This run uses the ASAP7 PDK with modified .lib files. The gates' delay, capacitance and power values were changed, so the results differ from those of the original ASAP7. The other PDK files (.lef, .gds, wire RC) are unchanged.

**src/rtl/des_feistel_stage.sv**
```systemverilog
// Two-stage pipelined DES Feistel round with ready/valid on both sides.
// Optional macro DES_LAST_ROUND_EN adds last_in and the unswapped round-16 output form.
module des_feistel_stage (
  input  logic        clk,
  input  logic        rst,
  input  logic        in_valid,
  output logic        in_ready,
  input  logic [31:0] l_in,
  input  logic [31:0] r_in,
  input  logic [47:0] key_in,
`ifdef DES_LAST_ROUND_EN
  input  logic        last_in,
`endif
  output logic        out_valid,
  input  logic        out_ready,
  output logic [31:0] l_out,
  output logic [31:0] r_out
);

  // Each S-box is 4 rows x 16 cols of nibbles, row-major, entry 0 in the top nibble.
  localparam logic [7:0][255:0] SBOX = {
    256'hE4D12FB83A6C5907_0F74E2D1A6CB9538_41E8D62BFC973A50_FC8249175B3EA06D,
    256'hF18E6B34972DC05A_3D47F28EC01A69B5_0E7BA4D158C6932F_D8A13F42B67C05E9,
    256'hA09E63F51DC7B428_D709346A285ECBF1_D6498F30B12C5AE7_1AD069874FE3B52C,
    256'h7DE3069A1285BC4F_D8B56F03472C1AE9_A690CB7DF13E5284_3F06A1D8945BC72E,
    256'h2C417AB6853FD0E9_EB2C47D150FA3986_421BAD78F9C5630E_B8C71E2D6F09A453,
    256'hC1AF92680D34E75B_AF427C9561DE0B38_9EF528C3704A1DB6_432C95FABE17608D,
    256'h4B2EF08D3C975A61_D0B7491AE35C2F86_14BDC37EAF680592_6BD814A7950FE23C,
    256'hD2846FB1A93E50C7_1FD8A374C56B0E92_7B419CE206ADF358_21E74A8DFC90356B
  };

  function automatic logic [47:0] expand(input logic [31:0] r);
    return {r[0], r[31:27], r[28:23], r[24:19], r[20:15],
            r[16:11], r[12:7], r[8:3], r[4:0], r[31]};
  endfunction

  function automatic logic [31:0] perm(input logic [31:0] s);
    return {s[16], s[25], s[12], s[11], s[3],  s[20], s[4],  s[15],
            s[31], s[17], s[9],  s[6],  s[27], s[14], s[1],  s[22],
            s[30], s[24], s[8],  s[18], s[0],  s[5],  s[29], s[23],
            s[13], s[19], s[2],  s[26], s[10], s[21], s[28], s[7]};
  endfunction

  // Row comes from the outer bits, column from the inner four.
  function automatic logic [3:0] sbox_lu(input logic [2:0] n, input logic [5:0] x);
    logic [255:0] tbl;
    logic [5:0]   ridx;
    tbl  = SBOX[~n];
    ridx = ~{x[5], x[0], x[4:1]};
    return tbl[{ridx, 2'b00} +: 4];
  endfunction

  logic        s1_valid_q;
  logic [47:0] x1_q;
  logic [31:0] l1_q, r1_q;
`ifdef DES_LAST_ROUND_EN
  logic        last1_q;
`endif
  logic        out_valid_q;
  logic [31:0] l_out_q, r_out_q;

  logic        s2_ready, accept, load_out;
  logic [7:0][3:0] sb;
  logic [31:0] f_d, l_out_d, r_out_d;

  assign s2_ready = !out_valid_q || out_ready;
  assign in_ready = !s1_valid_q || s2_ready;
  assign accept   = in_valid && in_ready;
  assign load_out = s1_valid_q && s2_ready;

  for (genvar g = 0; g < 8; g++) begin : g_sbox
    assign sb[7-g] = sbox_lu(3'(g), x1_q[47-6*g -: 6]);
  end

  assign f_d = l1_q ^ perm(sb);

  always_comb begin
    l_out_d = r1_q;
    r_out_d = f_d;
`ifdef DES_LAST_ROUND_EN
    if (last1_q) begin
      l_out_d = f_d;
      r_out_d = r1_q;
    end
`endif
  end

  always_ff @(posedge clk or posedge rst) begin
    if (rst) begin
      s1_valid_q <= 1'b0;
      x1_q       <= '0;
      l1_q       <= '0;
      r1_q       <= '0;
`ifdef DES_LAST_ROUND_EN
      last1_q    <= 1'b0;
`endif
    end else begin
      if (accept) begin
        x1_q    <= expand(r_in) ^ key_in;
        l1_q    <= l_in;
        r1_q    <= r_in;
`ifdef DES_LAST_ROUND_EN
        last1_q <= last_in;
`endif
      end
      s1_valid_q <= accept || (s1_valid_q && !s2_ready);
    end
  end

  always_ff @(posedge clk or posedge rst) begin
    if (rst) begin
      out_valid_q <= 1'b0;
      l_out_q     <= '0;
      r_out_q     <= '0;
    end else begin
      if (load_out) begin
        l_out_q <= l_out_d;
        r_out_q <= r_out_d;
      end
      out_valid_q <= load_out || (out_valid_q && !out_ready);
    end
  end

  assign out_valid = out_valid_q;
  assign l_out     = l_out_q;
  assign r_out     = r_out_q;

endmodule

```
**config.mk**
```make
export PLATFORM = asap7
export DESIGN_NAME = des_feistel_stage
export DESIGN_NICKNAME = d
export VERILOG_FILES = /design/src/rtl/des_feistel_stage.sv
export SDC_FILE = /design/constraint.sdc
export NUM_CORES = 1
export LEC_CHECK = 0
export BUFFER_PORTS_ARGS = -buffer_cell BUFx2_ASAP7_75t_R
export CORE_MARGIN = 1.5
export CORE_UTILIZATION = 40
export CORNER = TC
export DETAILED_ROUTE_END_ITERATION = 10
export PLACE_DENSITY = 0.66
export SYNTH_ARGS = -nofsm -noshare
export SYNTH_HDL_FRONTEND = slang
export SYNTH_SLANG_ARGS = --single-unit
export TC_NLDM_LIB_FILES = /design/modified/asap7sc7p5t_AO_RVT_TT_nldm_211120.lib /design/modified/asap7sc7p5t_INVBUF_RVT_TT_nldm_220122.lib /design/modified/asap7sc7p5t_OA_RVT_TT_nldm_211120.lib /design/modified/asap7sc7p5t_SIMPLE_RVT_TT_nldm_211120.lib /design/modified/asap7sc7p5t_SEQ_RVT_TT_nldm_220123.lib
```
**constraint.sdc**
```tcl
# times in ps, capacitances in fF
create_clock -name clk -period 350 [get_ports clk]
set_input_delay 70 -clock clk [delete_from_list [all_inputs] [get_ports clk]]
set_output_delay 70 -clock clk [all_outputs]
set_load 2 [all_outputs]
```
**asap7_excerpts/config.mk**
```make
# From asap7/config.mk (excerpt)
# The design's config.mk overrides what is set with ?=.
export DONT_USE_CELLS          = *x1p*_ASAP7* *xp*_ASAP7*
export DONT_USE_CELLS          += SDF* ICG*
export IO_PLACER_H             ?= M4
export IO_PLACER_V             ?= M5
export PLACE_DENSITY ?= 0.60
export MIN_ROUTING_LAYER       ?= M2
export MIN_CLK_ROUTING_LAYER   ?= M4
export MAX_ROUTING_LAYER       ?= M7
```
**asap7_excerpts/tech.lef**
```lef
# From asap7/lef/asap7_tech_1x_201209.lef (excerpt)
LAYER M1
  TYPE ROUTING ;
  DIRECTION VERTICAL ;
  PITCH 0.036 ;
  WIDTH 0.018 ;
END M1
LAYER M2
  TYPE ROUTING ;
  DIRECTION HORIZONTAL ;
  WIDTH 0.018 ;
  PITCH 0.045 0.036 ;
END M2
LAYER M3
  TYPE ROUTING ;
  DIRECTION VERTICAL ;
  PITCH 0.036 ;
  WIDTH 0.018 ;
END M3
LAYER M4
  TYPE ROUTING ;
  DIRECTION HORIZONTAL ;
  PITCH 0.048 ;
  WIDTH 0.024 ;
END M4
LAYER M5
  TYPE ROUTING ;
  DIRECTION VERTICAL ;
  PITCH 0.048 ;
  WIDTH 0.024 ;
END M5
LAYER M6
  TYPE ROUTING ;
  DIRECTION HORIZONTAL ;
  PITCH 0.064 ;
  WIDTH 0.032 ;
END M6
LAYER M7
  TYPE ROUTING ;
  DIRECTION VERTICAL ;
  PITCH 0.064 ;
  WIDTH 0.032 ;
  TYPE ROUTING ;
  DIRECTION VERTICAL ;
END M7
# From asap7/lef/asap7sc7p5t_28_R_1x_220121a.lef (excerpt)
SITE asap7sc7p5t
  CLASS CORE ;
  SIZE 0.054 BY 0.270 ;
END asap7sc7p5t
```
**asap7_excerpts/setRC.tcl**
```tcl
# From asap7/setRC.tcl (excerpt)
# Resistance in kohm and capacitance in fF, per um of wire. Final timing uses extracted values instead.
set_layer_rc -layer M2 -resistance 4.62311E-02 -capacitance 1.84542E-01
set_layer_rc -layer M3 -resistance 3.63251E-02 -capacitance 1.53955E-01
set_layer_rc -layer M4 -resistance 2.03083E-02 -capacitance 1.89434E-01
set_layer_rc -layer M5 -resistance 1.93005E-02 -capacitance 1.71593E-01
set_layer_rc -layer M6 -resistance 1.18619E-02 -capacitance 1.76146E-01
set_layer_rc -layer M7 -resistance 1.25311E-02 -capacitance 1.47030E-01
set_wire_rc -signal -resistance 3.23151E-02 -capacitance 1.73323E-01
set_wire_rc -clock -resistance 5.13971E-02 -capacitance 1.44549E-01
```
**asap7_excerpts/modified/cells.lib**
```liberty
/* Modified .lib (not the original ASAP7 values) */
/* Excerpt of the modified library that the flow read. Cells: for some kinds of gate, the type with
   the most total area after synthesis (run 1). It also covers part of the worst setup path after
   synthesis (run 1). Some of that path's arcs have their delay table, with only the index points
   near the path's slews and loads. Where several tables fit an arc's edges, the slowest sets its
   delay; tables that set no delay on this path are left out. Further tables are examples, with
   their first few index points only. All files have the units and conditions of the first.
   Everything else is left out. */
/* /design/modified/asap7sc7p5t_AO_RVT_TT_nldm_211120.lib (modified) */
library (asap7sc7p5t_AO_RVT_TT_nldm_211120) {
  delay_model : table_lookup;
  capacitive_load_unit (1,ff);
  leakage_power_unit : "1pW";
  time_unit : "1ps";
  voltage_unit : "1V";
  nom_voltage : 0.7;
  lu_table_template (delay_template_7x7_x1) {
    variable_1 : input_net_transition;
    variable_2 : total_output_net_capacitance;
  }
  cell (AO21x1_ASAP7_75t_R) {
    area : 0.08748;
    leakage_power () {
      value : 89.7864;
    }
    pin (Y) {
      direction : output;
      function : "(A1 * A2) + (B)";
      max_capacitance : 46.08;
      timing () {
        related_pin : "B";
        timing_sense : positive_unate;
        timing_type : combinational;
        when : "(!A1 * A2)";
        cell_fall (delay_template_7x7_x1) {
          index_1 ("10, 20");
          index_2 ("0.72, 1.44");
          values ( \
            "16.985, 19.3346", \
            "18.9554, 21.2894" \
          );
        }
      }
    }
    pin (A1) {
      direction : input;
      capacitance : 0.533784;
      rise_capacitance : 0.533784;
      fall_capacitance : 0.52558;
    }
    pin (A2) {
      direction : input;
      capacitance : 0.547219;
      rise_capacitance : 0.547219;
      fall_capacitance : 0.546826;
    }
    pin (B) {
      direction : input;
      capacitance : 0.547908;
      rise_capacitance : 0.54193;
      fall_capacitance : 0.547908;
    }
  }
}
/* /design/modified/asap7sc7p5t_INVBUF_RVT_TT_nldm_220122.lib (modified) */
library (asap7sc7p5t_INVBUF_RVT_TT_nldm_211120) {
  lu_table_template (delay_template_7x7_x1) {
    variable_1 : input_net_transition;
    variable_2 : total_output_net_capacitance;
  }
  cell (BUFx2_ASAP7_75t_R) {
    area : 0.0729;
    leakage_power () {
      value : 84.5841;
    }
    pin (Y) {
      direction : output;
      function : "A";
      max_capacitance : 92.16;
    }
    pin (A) {
      direction : input;
      capacitance : 0.42208;
      rise_capacitance : 0.42208;
      fall_capacitance : 0.422042;
    }
  }
  cell (BUFx6f_ASAP7_75t_R) {
    area : 0.1458;
    pin (Y) {
      direction : output;
      function : "A";
      max_capacitance : 184.32;
      timing () {
        related_pin : "A";
        timing_sense : positive_unate;
        timing_type : combinational;
        cell_fall (delay_template_7x7_x1) {
          index_1 ("10, 20");
          index_2 ("2.88, 5.76");
          values ( \
            "13.4412, 15.1515", \
            "16.1579, 17.844" \
          );
        }
      }
    }
    pin (A) {
      direction : input;
      capacitance : 0.950267;
      rise_capacitance : 0.949335;
      fall_capacitance : 0.950267;
    }
  }
  cell (INVx1_ASAP7_75t_R) {
    area : 0.04374;
    leakage_power () {
      value : 20.9751;
    }
    pin (Y) {
      direction : output;
      function : "!A";
      max_capacitance : 46.08;
    }
    pin (A) {
      direction : input;
      capacitance : 0.421551;
      rise_capacitance : 0.421551;
      fall_capacitance : 0.42136;
    }
  }
  cell (INVx8_ASAP7_75t_R) {
    area : 0.1458;
    pin (Y) {
      direction : output;
      function : "!A";
      max_capacitance : 368.64;
      timing () {
        related_pin : "A";
        timing_sense : negative_unate;
        timing_type : combinational;
        cell_fall (delay_template_7x7_x1) {
          index_1 ("5, 10, 20");
          index_2 ("5.76, 11.52, 23.04");
          values ( \
            "5.48296, 7.7003, 12.0754", \
            "6.95013, 9.30675, 13.7573", \
            "9.05182, 12.1271, 16.8829" \
          );
        }
      }
    }
    pin (A) {
      direction : input;
      capacitance : 3.13519;
      rise_capacitance : 3.13519;
      fall_capacitance : 3.13335;
    }
  }
}
/* /design/modified/asap7sc7p5t_OA_RVT_TT_nldm_211120.lib (modified) */
library (asap7sc7p5t_OA_RVT_TT_nldm_211120) {
  lu_table_template (delay_template_7x7_x1) {
    variable_1 : input_net_transition;
    variable_2 : total_output_net_capacitance;
  }
  power_lut_template (power_template_7x7_x1) {
    variable_1 : input_transition_time;
    variable_2 : total_output_net_capacitance;
  }
  cell (OA211x2_ASAP7_75t_R) {
    area : 0.11664;
    pin (Y) {
      direction : output;
      function : "(A1 * B * C) + (A2 * B * C)";
      max_capacitance : 92.16;
      timing () {
        related_pin : "A2";
        timing_sense : positive_unate;
        timing_type : combinational;
        cell_fall (delay_template_7x7_x1) {
          index_1 ("5, 10");
          index_2 ("1.44, 2.88");
          values ( \
            "29.6643, 33.3965", \
            "30.9138, 34.6349" \
          );
        }
      }
    }
    pin (A1) {
      direction : input;
      capacitance : 0.42464;
      rise_capacitance : 0.420317;
      fall_capacitance : 0.42464;
    }
    pin (A2) {
      direction : input;
      capacitance : 0.44971;
      rise_capacitance : 0.449486;
      fall_capacitance : 0.44971;
    }
    pin (B) {
      direction : input;
      capacitance : 0.342616;
      rise_capacitance : 0.342616;
      fall_capacitance : 0.337168;
    }
    pin (C) {
      direction : input;
      capacitance : 0.351875;
      rise_capacitance : 0.351875;
      fall_capacitance : 0.344395;
    }
  }
  cell (OA21x2_ASAP7_75t_R) {
    area : 0.10206;
    leakage_power () {
      value : 71.1288;
    }
    pin (Y) {
      direction : output;
      function : "(A1 * B) + (A2 * B)";
      max_capacitance : 92.16;
      internal_power () {
        related_pin : "B";
        when : "(!A1 * A2)";
        rise_power (power_template_7x7_x1) {
          index_1 ("5, 10");
          index_2 ("1.44, 2.88");
          values ( \
            "0.18193, 0.190722", \
            "0.178051, 0.186578" \
          );
        }
      }
    }
    pin (A1) {
      direction : input;
      capacitance : 0.482575;
      rise_capacitance : 0.476016;
      fall_capacitance : 0.482575;
    }
    pin (A2) {
      direction : input;
      capacitance : 0.508855;
      rise_capacitance : 0.508014;
      fall_capacitance : 0.508855;
    }
    pin (B) {
      direction : input;
      capacitance : 0.498209;
      rise_capacitance : 0.498209;
      fall_capacitance : 0.491647;
    }
  }
}
/* /design/modified/asap7sc7p5t_SIMPLE_RVT_TT_nldm_211120.lib (modified) */
library (asap7sc7p5t_SIMPLE_RVT_TT_nldm_211120) {
  lu_table_template (delay_template_7x7_x1) {
    variable_1 : input_net_transition;
    variable_2 : total_output_net_capacitance;
  }
  power_lut_template (power_template_7x7_x1) {
    variable_1 : input_transition_time;
    variable_2 : total_output_net_capacitance;
  }
  cell (AND2x2_ASAP7_75t_R) {
    area : 0.08748;
    leakage_power () {
      value : 115.335;
    }
    pin (Y) {
      direction : output;
      function : "(A * B)";
      max_capacitance : 92.16;
      timing () {
        related_pin : "A";
        timing_sense : positive_unate;
        timing_type : combinational;
        cell_rise (delay_template_7x7_x1) {
          index_1 ("5, 10");
          index_2 ("1.44, 2.88, 5.76");
          values ( \
            "12.3616, 14.6411, 18.6014", \
            "13.1322, 15.4048, 19.3804" \
          );
        }
      }
    }
    pin (A) {
      direction : input;
      capacitance : 0.463993;
      rise_capacitance : 0.463993;
      fall_capacitance : 0.451299;
    }
    pin (B) {
      direction : input;
      capacitance : 0.505269;
      rise_capacitance : 0.504984;
      fall_capacitance : 0.505269;
    }
  }
  cell (MAJx2_ASAP7_75t_R) {
    area : 0.13122;
    leakage_power () {
      value : 116.018;
    }
    pin (Y) {
      direction : output;
      function : "(A * B) + (A * C) + (B * C)";
      max_capacitance : 92.16;
      timing () {
        related_pin : "A";
        timing_sense : positive_unate;
        timing_type : combinational;
        cell_rise (delay_template_7x7_x1) {
          index_1 ("5, 10");
          index_2 ("1.44, 2.88");
          values ( \
            "13.9562, 16.4326", \
            "14.9062, 17.3777" \
          );
        }
      }
    }
    pin (A) {
      direction : input;
      capacitance : 0.555785;
      rise_capacitance : 0.555446;
      fall_capacitance : 0.555785;
    }
    pin (B) {
      direction : input;
      capacitance : 1.04877;
      rise_capacitance : 1.04046;
      fall_capacitance : 1.04877;
    }
    pin (C) {
      direction : input;
      capacitance : 0.891879;
      rise_capacitance : 0.891879;
      fall_capacitance : 0.891106;
    }
  }
  cell (NAND2x1_ASAP7_75t_R) {
    area : 0.08748;
    leakage_power () {
      value : 37.4066;
    }
    pin (Y) {
      direction : output;
      function : "(!A) + (!B)";
      max_capacitance : 46.08;
      timing () {
        related_pin : "A";
        timing_sense : negative_unate;
        timing_type : combinational;
        cell_rise (delay_template_7x7_x1) {
          index_1 ("5, 10");
          index_2 ("0.72, 1.44");
          values ( \
            "5.18855, 6.67065", \
            "6.04625, 7.577" \
          );
        }
      }
      internal_power () {
        related_pin : "B";
        rise_power (power_template_7x7_x1) {
          index_1 ("5, 10, 20");
          index_2 ("0.72, 1.44");
          values ( \
            "0.321866, 0.334669", \
            "0.309203, 0.319235", \
            "0.296677, 0.30431" \
          );
        }
      }
    }
    pin (A) {
      direction : input;
      capacitance : 0.70303;
      rise_capacitance : 0.70303;
      fall_capacitance : 0.677319;
    }
    pin (B) {
      direction : input;
      capacitance : 0.703135;
      rise_capacitance : 0.702079;
      fall_capacitance : 0.703135;
    }
  }
  cell (NOR2x1_ASAP7_75t_R) {
    area : 0.08748;
    leakage_power () {
      value : 46.7758;
    }
    pin (Y) {
      direction : output;
      function : "(!A * !B)";
      max_capacitance : 46.08;
      timing () {
        related_pin : "A";
        timing_sense : negative_unate;
        timing_type : combinational;
        cell_rise (delay_template_7x7_x1) {
          index_1 ("5, 10, 20");
          index_2 ("0.72, 1.44");
          values ( \
            "5.12787, 6.67802", \
            "5.95863, 7.52101", \
            "7.27763, 9.01616" \
          );
        }
      }
    }
    pin (A) {
      direction : input;
      capacitance : 0.75102;
      rise_capacitance : 0.722807;
      fall_capacitance : 0.75102;
    }
    pin (B) {
      direction : input;
      capacitance : 0.762885;
      rise_capacitance : 0.762885;
      fall_capacitance : 0.761033;
    }
  }
  cell (OR3x1_ASAP7_75t_R) {
    area : 0.08748;
    leakage_power () {
      value : 48.4054;
    }
    pin (Y) {
      direction : output;
      function : "(A) + (B) + (C)";
      max_capacitance : 46.08;
    }
    pin (A) {
      direction : input;
      capacitance : 0.556018;
      rise_capacitance : 0.556018;
      fall_capacitance : 0.554047;
    }
    pin (B) {
      direction : input;
      capacitance : 0.519878;
      rise_capacitance : 0.509238;
      fall_capacitance : 0.519878;
    }
    pin (C) {
      direction : input;
      capacitance : 0.520147;
      rise_capacitance : 0.508515;
      fall_capacitance : 0.520147;
    }
  }
  cell (OR5x1_ASAP7_75t_R) {
    area : 0.11664;
    pin (Y) {
      direction : output;
      function : "(A) + (B) + (C) + (D) + (E)";
      max_capacitance : 46.08;
      timing () {
        related_pin : "E";
        timing_sense : positive_unate;
        timing_type : combinational;
        cell_fall (delay_template_7x7_x1) {
          index_1 ("10, 20");
          index_2 ("0.72, 1.44");
          values ( \
            "39.0853, 42.8828", \
            "40.6684, 44.4704" \
          );
        }
      }
    }
    pin (A) {
      direction : input;
      capacitance : 0.485661;
      rise_capacitance : 0.485661;
      fall_capacitance : 0.484379;
    }
    pin (B) {
      direction : input;
      capacitance : 0.441487;
      rise_capacitance : 0.430667;
      fall_capacitance : 0.441487;
    }
    pin (C) {
      direction : input;
      capacitance : 0.439926;
      rise_capacitance : 0.428795;
      fall_capacitance : 0.439926;
    }
    pin (D) {
      direction : input;
      capacitance : 0.440518;
      rise_capacitance : 0.429619;
      fall_capacitance : 0.440518;
    }
    pin (E) {
      direction : input;
      capacitance : 0.475587;
      rise_capacitance : 0.463898;
      fall_capacitance : 0.475587;
    }
  }
  cell (TIEHIx1_ASAP7_75t_R) {
    area : 0.04374;
    leakage_power () {
      value : 0.762845;
    }
    pin (H) {
      direction : output;
      function : "1";
    }
  }
  cell (XOR2x2_ASAP7_75t_R) {
    area : 0.16038;
    leakage_power () {
      value : 184.257;
    }
    pin (Y) {
      direction : output;
      function : "(A * !B) + (!A * B)";
      max_capacitance : 92.16;
      timing () {
        related_pin : "A";
        timing_sense : positive_unate;
        timing_type : combinational;
        when : "!B";
        cell_rise (delay_template_7x7_x1) {
          index_1 ("5, 10, 20");
          index_2 ("1.44, 2.88");
          values ( \
            "14.1104, 16.5034", \
            "14.8493, 17.2407", \
            "16.2194, 18.5997" \
          );
        }
      }
    }
    pin (A) {
      direction : input;
      capacitance : 0.681419;
      rise_capacitance : 0.620969;
      fall_capacitance : 0.681419;
    }
    pin (B) {
      direction : input;
      capacitance : 0.719303;
      rise_capacitance : 0.719303;
      fall_capacitance : 0.713609;
    }
  }
}
/* /design/modified/asap7sc7p5t_SEQ_RVT_TT_nldm_220123.lib (modified) */
library (asap7sc7p5t_SEQ_RVT_TT_nldm_220123) {
  lu_table_template (delay_template_7x7) {
    variable_1 : input_net_transition;
    variable_2 : total_output_net_capacitance;
  }
  power_lut_template (passive_power_template_7x1) {
    variable_1 : input_transition_time;
  }
  cell (DFFASRHQNx1_ASAP7_75t_R) {
    area : 0.37908;
    leakage_power () {
      value : 173.133;
    }
    pin (QN) {
      direction : output;
      function : "IQN";
      max_capacitance : 46.08;
      timing () {
        related_pin : "CLK";
        timing_sense : non_unate;
        timing_type : rising_edge;
        cell_rise (delay_template_7x7) {
          index_1 ("5, 10");
          index_2 ("1.44, 2.88");
          values ( \
            "33.8836, 39.001", \
            "34.9174, 40.0382" \
          );
        }
      }
    }
    pin (CLK) {
      direction : input;
      capacitance : 0.328658;
      rise_capacitance : 0.328658;
      fall_capacitance : 0.327378;
      internal_power () {
        when : "(!D * !RESETN * !SETN * !QN)";
        rise_power (passive_power_template_7x1) {
          index_1 ("5, 10");
          values ( \
            "0.285705, 0.282596" \
          );
        }
      }
    }
    pin (D) {
      direction : input;
      capacitance : 0.398792;
      rise_capacitance : 0.398792;
      fall_capacitance : 0.396716;
    }
    pin (RESETN) {
      direction : input;
      capacitance : 0.525251;
      rise_capacitance : 0.525251;
      fall_capacitance : 0.5235;
    }
    pin (SETN) {
      direction : input;
      capacitance : 0.766409;
      rise_capacitance : 0.76484;
      fall_capacitance : 0.766409;
    }
    ff (IQN,IQNN) {
      clear : "!SETN";
      clocked_on : "CLK";
      next_state : "!D";
      preset : "!RESETN";
    }
  }
}
```
(results with the modified .lib)
The excerpt's cells in the synthesized netlist (run 1).
Cells by type: DFFASRHQNx1 (count 178, total area 67.476 um^2); OA21x2 (count 207, total area 21.126 um^2); NAND2x1 (count 161, total area 14.084 um^2); AO21x1 (count 160, total area 13.997 um^2); XOR2x2 (count 73, total area 11.708 um^2); BUFx2 (count 149, total area 10.862 um^2); OA211x2 (count 47, total area 5.482 um^2); INVx1 (count 118, total area 5.161 um^2); AND2x2 (count 58, total area 5.074 um^2); OR3x1 (count 49, total area 4.287 um^2); NOR2x1 (count 35, total area 3.062 um^2); MAJx2 (count 5, total area 0.656 um^2); OR5x1 (count 3, total area 0.350 um^2); BUFx6f (count 1, total area 0.146 um^2); INVx8 (count 1, total area 0.146 um^2); TIEHIx1 (count 1, total area 0.044 um^2); types not in the excerpt (26) (count 279, total area 34.715 um^2); all cells (count 1525, total area 198.375 um^2).

Worst setup path after synthesis (run 1), arc by arc. No wires, ideal clock.

Path kind: register -> register. Launch clock arrival: 0.0 ps.

Arc by arc: DFFASRHQNx1 (timing arc CLK->QN, edges rise->rise, slew at the input 0.0 ps, fanout 1, load capacitance 1.85 fF, arc delay 34.3 ps, output arrival 34.3 ps); BUFx12f (timing arc A->Y, edges rise->rise, slew at the input 18.0 ps, fanout 10, load capacitance 8.62 fF, arc delay 15.8 ps, output arrival 50.1 ps); INVx8 (timing arc A->Y, edges rise->fall, slew at the input 9.0 ps, fanout 6, load capacitance 3.04 fF, arc delay 5.5 ps, output arrival 55.7 ps); OA211x2 (timing arc A2->Y, edges fall->fall, slew at the input 4.9 ps, fanout 1, load capacitance 0.55 fF, arc delay 27.3 ps, output arrival 83.0 ps); AO21x1 (timing arc B->Y, edges fall->fall, slew at the input 11.8 ps, fanout 1, load capacitance 0.52 fF, arc delay 16.7 ps, output arrival 99.7 ps); OR3x1 (timing arc C->Y, edges fall->fall, slew at the input 6.6 ps, fanout 1, load capacitance 0.34 fF, arc delay 22.2 ps, output arrival 121.9 ps); OA211x2 (timing arc B->Y, edges fall->fall, slew at the input 7.9 ps, fanout 2, load capacitance 1.40 fF, arc delay 33.8 ps, output arrival 155.7 ps); OR5x1 (timing arc E->Y, edges fall->fall, slew at the input 14.5 ps, fanout 1, load capacitance 0.34 fF, arc delay 37.8 ps, output arrival 193.5 ps); OA211x2 (timing arc B->Y, edges fall->fall, slew at the input 11.1 ps, fanout 1, load capacitance 0.95 fF, arc delay 33.7 ps, output arrival 227.2 ps); BUFx6f (timing arc A->Y, edges fall->fall, slew at the input 13.1 ps, fanout 1, load capacitance 0.40 fF, arc delay 12.8 ps, output arrival 240.0 ps).

Data arrival time: 240.0 ps. Required time: 345.8 ps. Path slack: 105.8 ps.

(results with the modified .lib)
==> run metrics, run 1 <==
vias=14970; Relative slew margins=60.85%; NetSw=0.8928 mW; pre-CTS WS=81.50 ps; postcts setup bufs=0; Initial Util=40.27%; Netlist Area Pre-Place=198.4 um^2; max frequency=3593 MHz; layout cell share with drive strength beyond 1=39.31%; Final WS setup=71.66 ps; Hold Fails Final Rpt=0; hold path cells=2; Post-Route Utilization=45.64%; sequential area share after synthesis=34.01%; Setup Skew=7.971 ps; cts hold-fix bufs=0; first-pass GRT wire length=7003 um; Hold Crit Class=input pin to flop; Post-DRT Antenna Nets=0; # diodes=0; Total Wirelength=4468 um; Reg area=67.48 um^2; GP Congestion=0.5771; post-synthesis cell count=1525; Cell Rows=82; min cycle time layout=278.3 ps; Post-DP Area=216.6 um^2; vias in the first global route=13550; global route overflow=0; Pint=1.964 mW; worst r2r path cells=8; largest net degree at the start of global routing=53; Min Hold Slack=25.82 ps; Clock Path Buffers=2; Yosys top cell by area=DFFASRHQNx1; Clock Latency Late Sink=59 ps; total power divided by cell area=12710 nW/um^2; GRT Total Usage=8.337%; Switching Fraction=31.25%; drt first pass iters=4; clock root buffer=BUFx8; crit path launch type=flop; flop and latch count out of synthesis=178; TritonCTS clock tree=built; # fillers=2453; # DRC=0; Core Area=492.6 um^2; Max-Cap Viols=0; R2R setup slack=72 ps; Syn Area/Cell=0.1301 um^2; maximum fanout along the worst path=20; Leak=91.34 nW; CP Data Arrival Time=327 ps; Synth Flop Type=DFFASRHQNx1; asr flop ratio synth=100.0%; Clock Sinks=178; IO Pins=182; crit end category=flop; origin of the critical flop-to-flop path=x1_q[8]; commonest non-fill, non-tap cell in the layout=OA21x2; Max Transition Viols Final=0; Final period util=79.53%; top post-synthesis cells by area=DFFASRHQNx1 (34%), OA21x2 (11%), NAND2x1 (7.1%); commonest non-fill, non-tap cells in the layout=OA21x2 (207), BUFx2 (181), DFFASRHQNx1 (178), TIEHIx1 (178), NAND2x1 (161); area of the multi-input gates=114.2 um^2; post-cts resize count=0; Peak VDD IR=4.479 mV; Clock power frac=20.8%; area share of the largest cell type after synthesis=34.01%; count of distinct cell types in the synthesized netlist=42; Design Area, Final=224.8 um^2; Die Area=638.5 um^2; Reg clk slew, reported paths=10 ps; actual slew at the worst max-slew pin=125.3 ps; H-Tree Depth=4; Worst Hold End=out_valid; Reg2Reg Capture Point=r_out[0]; area grow syn2layout=13.33%; hpwl dp=3115 um; total CTS buffers=17; chip width=25.27 um; Logic pwr share=47.0%; vias per inst=7.616; wire per inst=2.274 um; RSZ-0062 raised after global routing=no; Hold Crit Start=out_ready; final setup fails=0; Worst Path Required=399 ps; setup TNS=0 ps; Setup CP Type=flop to flop; die height=25.27 um; I/O Buffers=181; synth warn=1; Seq pwr share=32.2%; DR iter-0 viols=530; Final #Nets=1904; status=complete, no violations
-- cells by family after synthesis --
| kind of cell | Yosys count | synth area share (%) |
|---|---|---|
| AOI/OAI and AO/OA | 547 | 29.77 |
| xor gates and xnor gates | 108 | 8.731 |
| adders and majority gates | 5 | 0.3307 |
| buffers and inverters | 272 | 8.415 |
| DFF | 178 | 34.01 |
| other | 1 | 0.02205 |
| and+or+nand+nor | 414 | 18.71 |
-- layer usage --
layer  wire (um)  share of wire [%]  GRT usage, %
M7             0                  0             0
M6             1              0.022             0
M2          1718                 38         19.09
M3          2199                 49         16.37
M4           368                8.2         2.634
M5           180                4.0         2.771
-- through the flow --
stage	std cells	power [mW]
2_1_floorplan	1702	2.087
3_3_place_gp	1933	2.260
3_5_place_dp	1933	2.270
4_1_cts	1965	2.876
5_1_grt	1965	2.966
6_report	1965	2.857
-- flip-flops by register name, indices dropped and copies added, names as in the netlist --
register,flops
l1_q,32
r_out,32
out_valid,1
l_out,32
l_out_d,32
x1_q,48
s1_valid_q,1
-- critical path, cell delays in order (launching register included) --
cell and delay, ps:
DFFASRHQNx1 31, BUFx3 24, INVx2 23, OA211x2 41
AO21x1 17, OR3x1 23, OA211x2 35, OR5x1 38
OA211x2 33
-- synthesized netlist by cell type, types with 2 or more instances --
master	instances
AOI22x1	4
AO33x2	3
OA33x2	3
AOI21x1	8
AND2x2	58
AOI211x1	5
DFFASRHQNx1	178
AO31x2	2
OA22x2	3
MAJx2	5
AND4x1	14
AO21x1	160
AO22x1	8
OAI22x1	3
OA21x2	207
AO32x1	31
OR3x1	49
OA211x2	47
AOI221x1	5
XNOR2x2	35
NAND2x1	161
XOR2x2	73
AND3x1	54
OA31x2	2
AO221x1	33
NOR2x1	35
OR2x2	14
INVx2	2
OAI21x1	20
NOR3x1	2
BUFx2	149
AND5x1	4
OR5x1	3
INVx1	118
AO222x2	2
OR4x1	19
-- worst max path at each step --
stage                     startpoint  cells after the start  slack, ps        end
final                        x1_q[8]                      8         72   r_out[0]
after global routing         x1_q[4]                      7         65  r_out[27]
after CTS                    x1_q[4]                      7         77  r_out[27]
after detailed placement    x1_q[11]                      7         81   r_out[0]
after global placement      x1_q[11]                      7         83   r_out[0]
after floorplan             x1_q[11]                      9        106   r_out[0]
-- power groups by stage --
stage / logic, mW / clock network [mW] / registers, mW
3_5_place_dp: 1.34 / 0 / 0.926
3_3_place_gp: 1.34 / 0 / 0.924
6_report: 1.34 / 0.595 / 0.919
2_1_floorplan: 1.24 / 0 / 0.844
5_1_grt: 1.41 / 0.629 / 0.929
4_1_cts: 1.35 / 0.610 / 0.919
-- final cells by class --
| class | count | area share (%) |
|---|---|---|
| Tie cell | 178 | 3.463 |
| Sequential cell | 178 | 30.01 |
| Clock inverter | 14 | 1.226 |
| Inverter | 121 | 2.425 |
| Timing Repair Buffer | 218 | 7.516 |
| Tap cell | 164 | 2.127 |
| Clock buffer | 18 | 2.451 |
| Multi-Input combinational cell | 1074 | 50.78 |
Note: power is estimated with default switching activity, not from simulation.
==> run 2: changes to the inputs <==
Settings changed: PLACE_DENSITY 0.66 to 0.64.
Clock period 350 ps to 280 ps, I/O delays scaled along.
(results with the modified .lib)
==> run 2 against run 1 <==
Against the previous run:
- wire length grew 1.4%
- setup slack lost 42 ps
- first-iteration DRC count shrank 33%
- cell count grew 2.4%
- combinational power grew 33%
- power grew 27%
- critical path depth shrank 1
- critical path type unchanged
- sequential power grew 19%
- fmax grew 11%
- hold slack lost 18 ps
- flip-flop and latch count is the same
- register-to-register slack lost 42 ps
==> run metrics, run 2 (synthesis gave the netlist of run 1 again) <==
Hold Crit Class=input pin to asynchronous set/reset pin; max reg flops=48 (unchanged); Setup CP Type=flop to flop; clock root buffer=BUFx8; first-pass GRT wire length=7119 um (+1.7%); area of the multi-input gates=114.2 um^2 (unchanged); CP Data Arrival Time=302 ps (-25 ps); max frequency=3987 MHz (+11%); Core Area=492.6 um^2 (unchanged); Worst path max stage delay=43 ps (+3 ps); commonest non-fill, non-tap cells in the layout=OA21x2 (207), BUFx2 (181), DFFASRHQNx1 (178), TIEHIx1 (178), NAND2x1 (161); crit end category=flop; setup TNS=0 ps (unchanged); Initial Util=40.27% (unchanged); Biggest register=x1_q; commonest non-fill, non-tap cell in the layout=OA21x2; maximum fanout along the worst path=18 (-10%); I/O Buffers=181 (unchanged); status=complete, no violations; Max Transition Viols Final=0 (unchanged); Final period util=89.57% (+10 points); # fillers=2490 (+1.5%); Reg clk slew, reported paths=10 ps (about the same); Setup Skew=7.939 ps (-0.03213 ps); Total Wirelength=4530 um (+1.4%); actual slew at the worst max-slew pin=109.9 ps (-15.37 ps); H-Tree Depth=4 (unchanged); family with the most delay on the worst path=compound AO/OA/AOI/OAI gates; Reg area=67.48 um^2 (unchanged); die height=25.27 um (unchanged); DR iter-0 viols=356 (-33%); post-route insts no fill=2012 (+2.4%); pre-CTS WS=35.82 ps (-45.68 ps); CP max-delay cell=DFFASRHQNx1; vias per inst=7.639 (+0.31%); GRT Total Usage=8.475% (+0.14 points); vias in the first global route=13660 (+0.80%); crit path launch type=flop; postcts setup bufs=0 (unchanged); Clock Sinks=178 (unchanged); global route overflow=0 (unchanged); GP Congestion=0.5887 (+2.0%); Reg2Reg Capture Point=r_out[0]; Worst Path Required=331 ps (-67 ps); worst-path cell chain=BUFx3 -> AND2x2 -> OA21x2 -> OR3x1 -> OA211x2 -> OR5x1 -> OA211x2; post-cts resize count=0 (unchanged); total power divided by cell area=15830 nW/um^2 (+25%); Cell Rows=82 (unchanged); total CTS buffers=17 (unchanged); chip width=25.27 um (unchanged); wire per inst=2.251 um (-0.98%); # diodes=0 (unchanged); R2R setup slack=29 ps (-42 ps); layout cell share with drive strength beyond 1=40.75% (+1.4 points); IO Pins=182 (unchanged); worst r2r path cells=7 (-1); Clock Latency Late Sink=60 ps (about the same); RSZ-0062 raised after global routing=no; largest net degree at the start of global routing=57 (+7.5%); Final WS setup=29.20 ps (-42.46 ps); DP Cell Count=1980 (+2.4%); Die Area=638.5 um^2 (unchanged); most frequent CP cell=OA211x2; Leak=94.78 nW (+3.8%); vias=15370 (+2.7%); Relative slew margins=65.66% (+4.8 points); # DRC=0 (unchanged); Post-DRT Antenna Nets=0 (unchanged); Peak VDD IR=4.581 mV (+2.3%); Final #Nets=1951 (+2.5%); CP Buf/Inv Count=1 (-1); final setup fails=0 (unchanged); origin of the critical flop-to-flop path=x1_q[11]; drt first pass iters=6 (+2); Clock Path Buffers=2 (unchanged); hpwl dp=3208 um (+3.0%); cts hold-fix bufs=0 (unchanged); area grow syn2layout=15.27%; min cycle time layout=250.8 ps (-27.54 ps); Max-Cap Viols=0 (unchanged); Hold Fails Final Rpt=0 (unchanged); TritonCTS clock tree=built
[run 2: changes by cell type in the layout (fill, tap and decap cells not counted)]
cell,before,now
CKINVDCx8,0,1
INVx5,2,4
INVx4,2,1
INVx3,3,2
BUFx10,1,2
CKINVDCx6p67,5,2
BUFx3,29,72
INVx1,118,120
BUFx6f,8,12
INVx6,1,0
[run 2: per-stage QoR]
stage | util [%] | hold slack [ps] | area (um^2) | total power [mW]
finish | 46.42 | 8.025 | 228.7 | 3.620
global route | 46.42 | 3.192 | 228.7 | 3.758
CTS | 46.42 | 4.947 | 228.7 | 3.640
detailed placement | 44.85 | 39.79 | 220.9 | 2.885
global placement | 44.85 | 39.14 | 220.9 | 2.873
floorplan | - | 37.49 | 206.1 | 2.609
[run 2: per-layer routing]
layer	wire length, um	track usage (%)
M3	2234	16.82
M2	1776	19.61
M5	134	2.246
M6	0	0
M4	385	2.784
M7	0	0
[run 2: how the worst max path moves through the flow]
| stage | from | to | slack (ps) | depth (start not counted) |
|---|---|---|---|---|
| after floorplan | x1_q[11] | r_out[0] | 36 | 9 |
| after global placement | x1_q[11] | r_out[0] | 36 | 7 |
| after detailed placement | x1_q[11] | r_out[0] | 36 | 7 |
| after CTS | x1_q[11] | r_out[0] | 36 | 7 |
| after global routing | x1_q[11] | r_out[0] | 25 | 7 |
| final | x1_q[11] | r_out[0] | 29 | 7 |
[run 2: power breakdown]
group / total (mW) / internal [mW] / switching (mW)
Clock: 0.744 / 0.471 / 0.273
Sequential: 1.09 / 0.979 / 0.114
Combinational: 1.78 / 1.05 / 0.732
Total: 3.62 / 2.50 / 1.12
[run 2: area by class of cell]
| class | count | area share [%] |
|---|---|---|
| multi-input combinational | 1074 | 49.93 |
| sequential | 178 | 29.51 |
| timing repair buffer | 265 | 9.290 |
| tie | 178 | 3.405 |
| clock buffer | 19 | 2.500 |
| inverter | 121 | 2.385 |
| tap | 164 | 2.091 |
| clock inverter | 13 | 0.8927 |
[run 2: worst register-to-register path, stage delays in order (launching register included)]
cell,delay [ps]
DFFASRHQNx1,43
BUFx3,28
AND2x2,21
OA21x2,22
OR3x1,22
OA211x2,35
OR5x1,38
OA211x2,33
==> run 3: changes to the inputs <==
Settings changed: CORE_UTILIZATION 40 to 50, CTS_CLUSTER_DIAMETER set to 25, PLACE_DENSITY 0.64 to 0.76.
(results with the modified .lib)
==> run 3 against run 2 <==
Against the previous run:
- utilization is 11 points higher
- clock power decreased by 24%
- first-iteration DRC count increased by 19%
- combinational power hardly changed
- fmax up 0.55%
- sequential share of layout area rose by 0.45 points
- global-route usage up 1.2 points
- critical endpoint is now r_out[19]
- highest routed layer unchanged
==> run metrics, run 3 (synthesis gave the netlist of run 1 again) <==
GP Congestion=0.5690 (-3.3%); Peak VDD IR=4.832 mV (+5.5%); Final #Nets=1948 (-0.15%); crit end category=flop; # diodes=0 (unchanged); commonest non-fill, non-tap cell in the layout=OA21x2; DP Cell Count=1959 (-1.1%); Relative slew margins=64.58% (-1.1 points); cts hold-fix bufs=0 (unchanged); Post-Route Utilization=57.50% (+11 points); Core Area=391.7 um^2 (-20%); Clock Path Buffers=2 (unchanged); CP Data Arrival Time=298 ps (-4 ps); Hold Crit Class=input pin to flop; Highest Signal Layer=M5; M2 WL=1583 um (-11%); DR WL M4=400 um (+3.9%); Initial Util=50.65% (+10 points); final setup fails=0 (unchanged); Biggest register=x1_q; vias in the first global route=13720 (+0.45%); wire per inst=2.142 um (-4.9%); min cycle time layout=249.4 ps (-1.371 ps); Cell Rows=73 (-11%); # DRC=0 (unchanged); status=complete, no violations; hpwl dp=3079 um (-4.0%); clock root buffer=BUFx4; crit path launch type=flop; setup TNS=0 ps (unchanged); max reg flops=48 (unchanged); Final WS setup=30.57 ps (+1.371 ps); Clock Sinks=178 (unchanged); vias=15300 (-0.43%); Post-DRT Antenna Nets=0 (unchanged); Max Transition Viols Final=0 (unchanged); total power divided by cell area=15250 nW/um^2 (-3.7%); commonest non-fill, non-tap cells in the layout=OA21x2 (207), BUFx2 (181), DFFASRHQNx1 (178), TIEHIx1 (178), NAND2x1 (161); chip width=22.92 um (-9.3%); max frequency=4009 MHz (+0.55%); largest net degree at the start of global routing=52 (-8.8%); post-cts resize count=0 (unchanged); I/O Buffers=181 (unchanged); area grow syn2layout=13.52%; Final period util=89.08% (-0.49 points); CP max-delay cell=DFFASRHQNx1; Worst Path Required=329 ps (-3 ps); post-route insts no fill=1991 (-1.0%); Setup CP Type=flop to flop; first-pass GRT wire length=6879 um (-3.4%); Max-Cap Viols=0 (unchanged); pre-CTS WS=37.05 ps (+1.226 ps); Clock Latency Late Sink=62 ps (+2 ps); total CTS buffers=17 (unchanged); Reg clk slew, reported paths=13 ps (+3 ps); Hold Fails Final Rpt=0 (unchanged); GRT Total Usage=9.647% (+1.2 points); Die Area=525.2 um^2 (-18%); DR iter-0 viols=425 (+19%); drt first pass iters=6 (unchanged); WL M3=2136 um (-4.4%); worst-path cell chain=INVx1 -> OR3x1 -> AND4x1 -> OR4x1 -> OA211x2 -> XOR2x2 -> OA21x2; Leak=92.37 nW (-2.5%); global route overflow=0 (unchanged); Setup Skew=4.411 ps (-3.528 ps); TritonCTS clock tree=built; actual slew at the worst max-slew pin=113.3 ps (+3.439 ps); Worst path max stage delay=56 ps (+13 ps); IO Pins=182 (unchanged); maximum fanout along the worst path=13 (-5); vias per inst=7.687 (+0.62%); H-Tree Depth=4 (unchanged); postcts setup bufs=0 (unchanged); layout cell share with drive strength beyond 1=40.76% (about the same); family with the most delay on the worst path=simple AND/OR/NAND/NOR gates; Min Hold Slack=9.848 ps (+1.822 ps); Total Wirelength=4265 um (-5.8%); die height=22.92 um (-9.3%); RSZ-0062 raised after global routing=no; CP Buf/Inv Count=1 (unchanged)
## run 3: layout make-up
type / instances / area (um^2)
flip-flops and latches: 178 / 67.48
repair buffers: 262 / 20.75
well taps: 146 / 4.257
inverters: 121 / 5.453
clock inverters: 12 / 1.371
tie cells: 178 / 7.786
fillers: 2054 / 166.5
clock buffers: 20 / 3.951
multi-input cells: 1074 / 114.2
## run 3: report_power, final
part / leakage (nW) / switching (mW) / internal [mW]
logic: 68.1 / 0.725 / 1.05
registers: 20.0 / 0.118 / 0.976
clock network: 4.26 / 0.241 / 0.327
total: 92.4 / 1.08 / 2.35
## run 3: worst register-to-register path: stages, from the launching register on
cell and delay, ps:
DFFASRHQNx1 56, INVx1 35, OR3x1 32, AND4x1 12, OR4x1 29, OA211x2 33, XOR2x2 21, OA21x2 17
## run 3: per-stage QoR
step | area, um^2 | power, mW
finish | 225.2 | 3.434
global route | 225.2 | 3.556
CTS | 225.2 | 3.444
detailed placement | 219.9 | 2.874
global placement | 219.9 | 2.857
floorplan | 206.1 | 2.609
## run 3: layer usage
metal / global-route usage (%) / vias up
M4: 2.451 / 139
M5: 2.763 / 0
M2: 22.65 / 8427
M7: 0 / -
M6: 0 / 0
M1: - / 5731
M3: 19.26 / 1007
## run 3: path summary, 6_finish.rpt
check / from / end / slack, ps / cells past startpoint
min in group asynchronous: rst / l_out_d[18] / 17 / 2
worst max register to register: x1_q[40] / r_out[19] / 31 / 7
worst min-delay path: out_ready / out_valid / 10 / 2
max in group asynchronous: rst / l_out[3] / 195 / 3
worst min register to register: l_out_d[0] / l_out[0] / 40 / 2
worst max-delay path: x1_q[40] / r_out[19] / 31 / 7
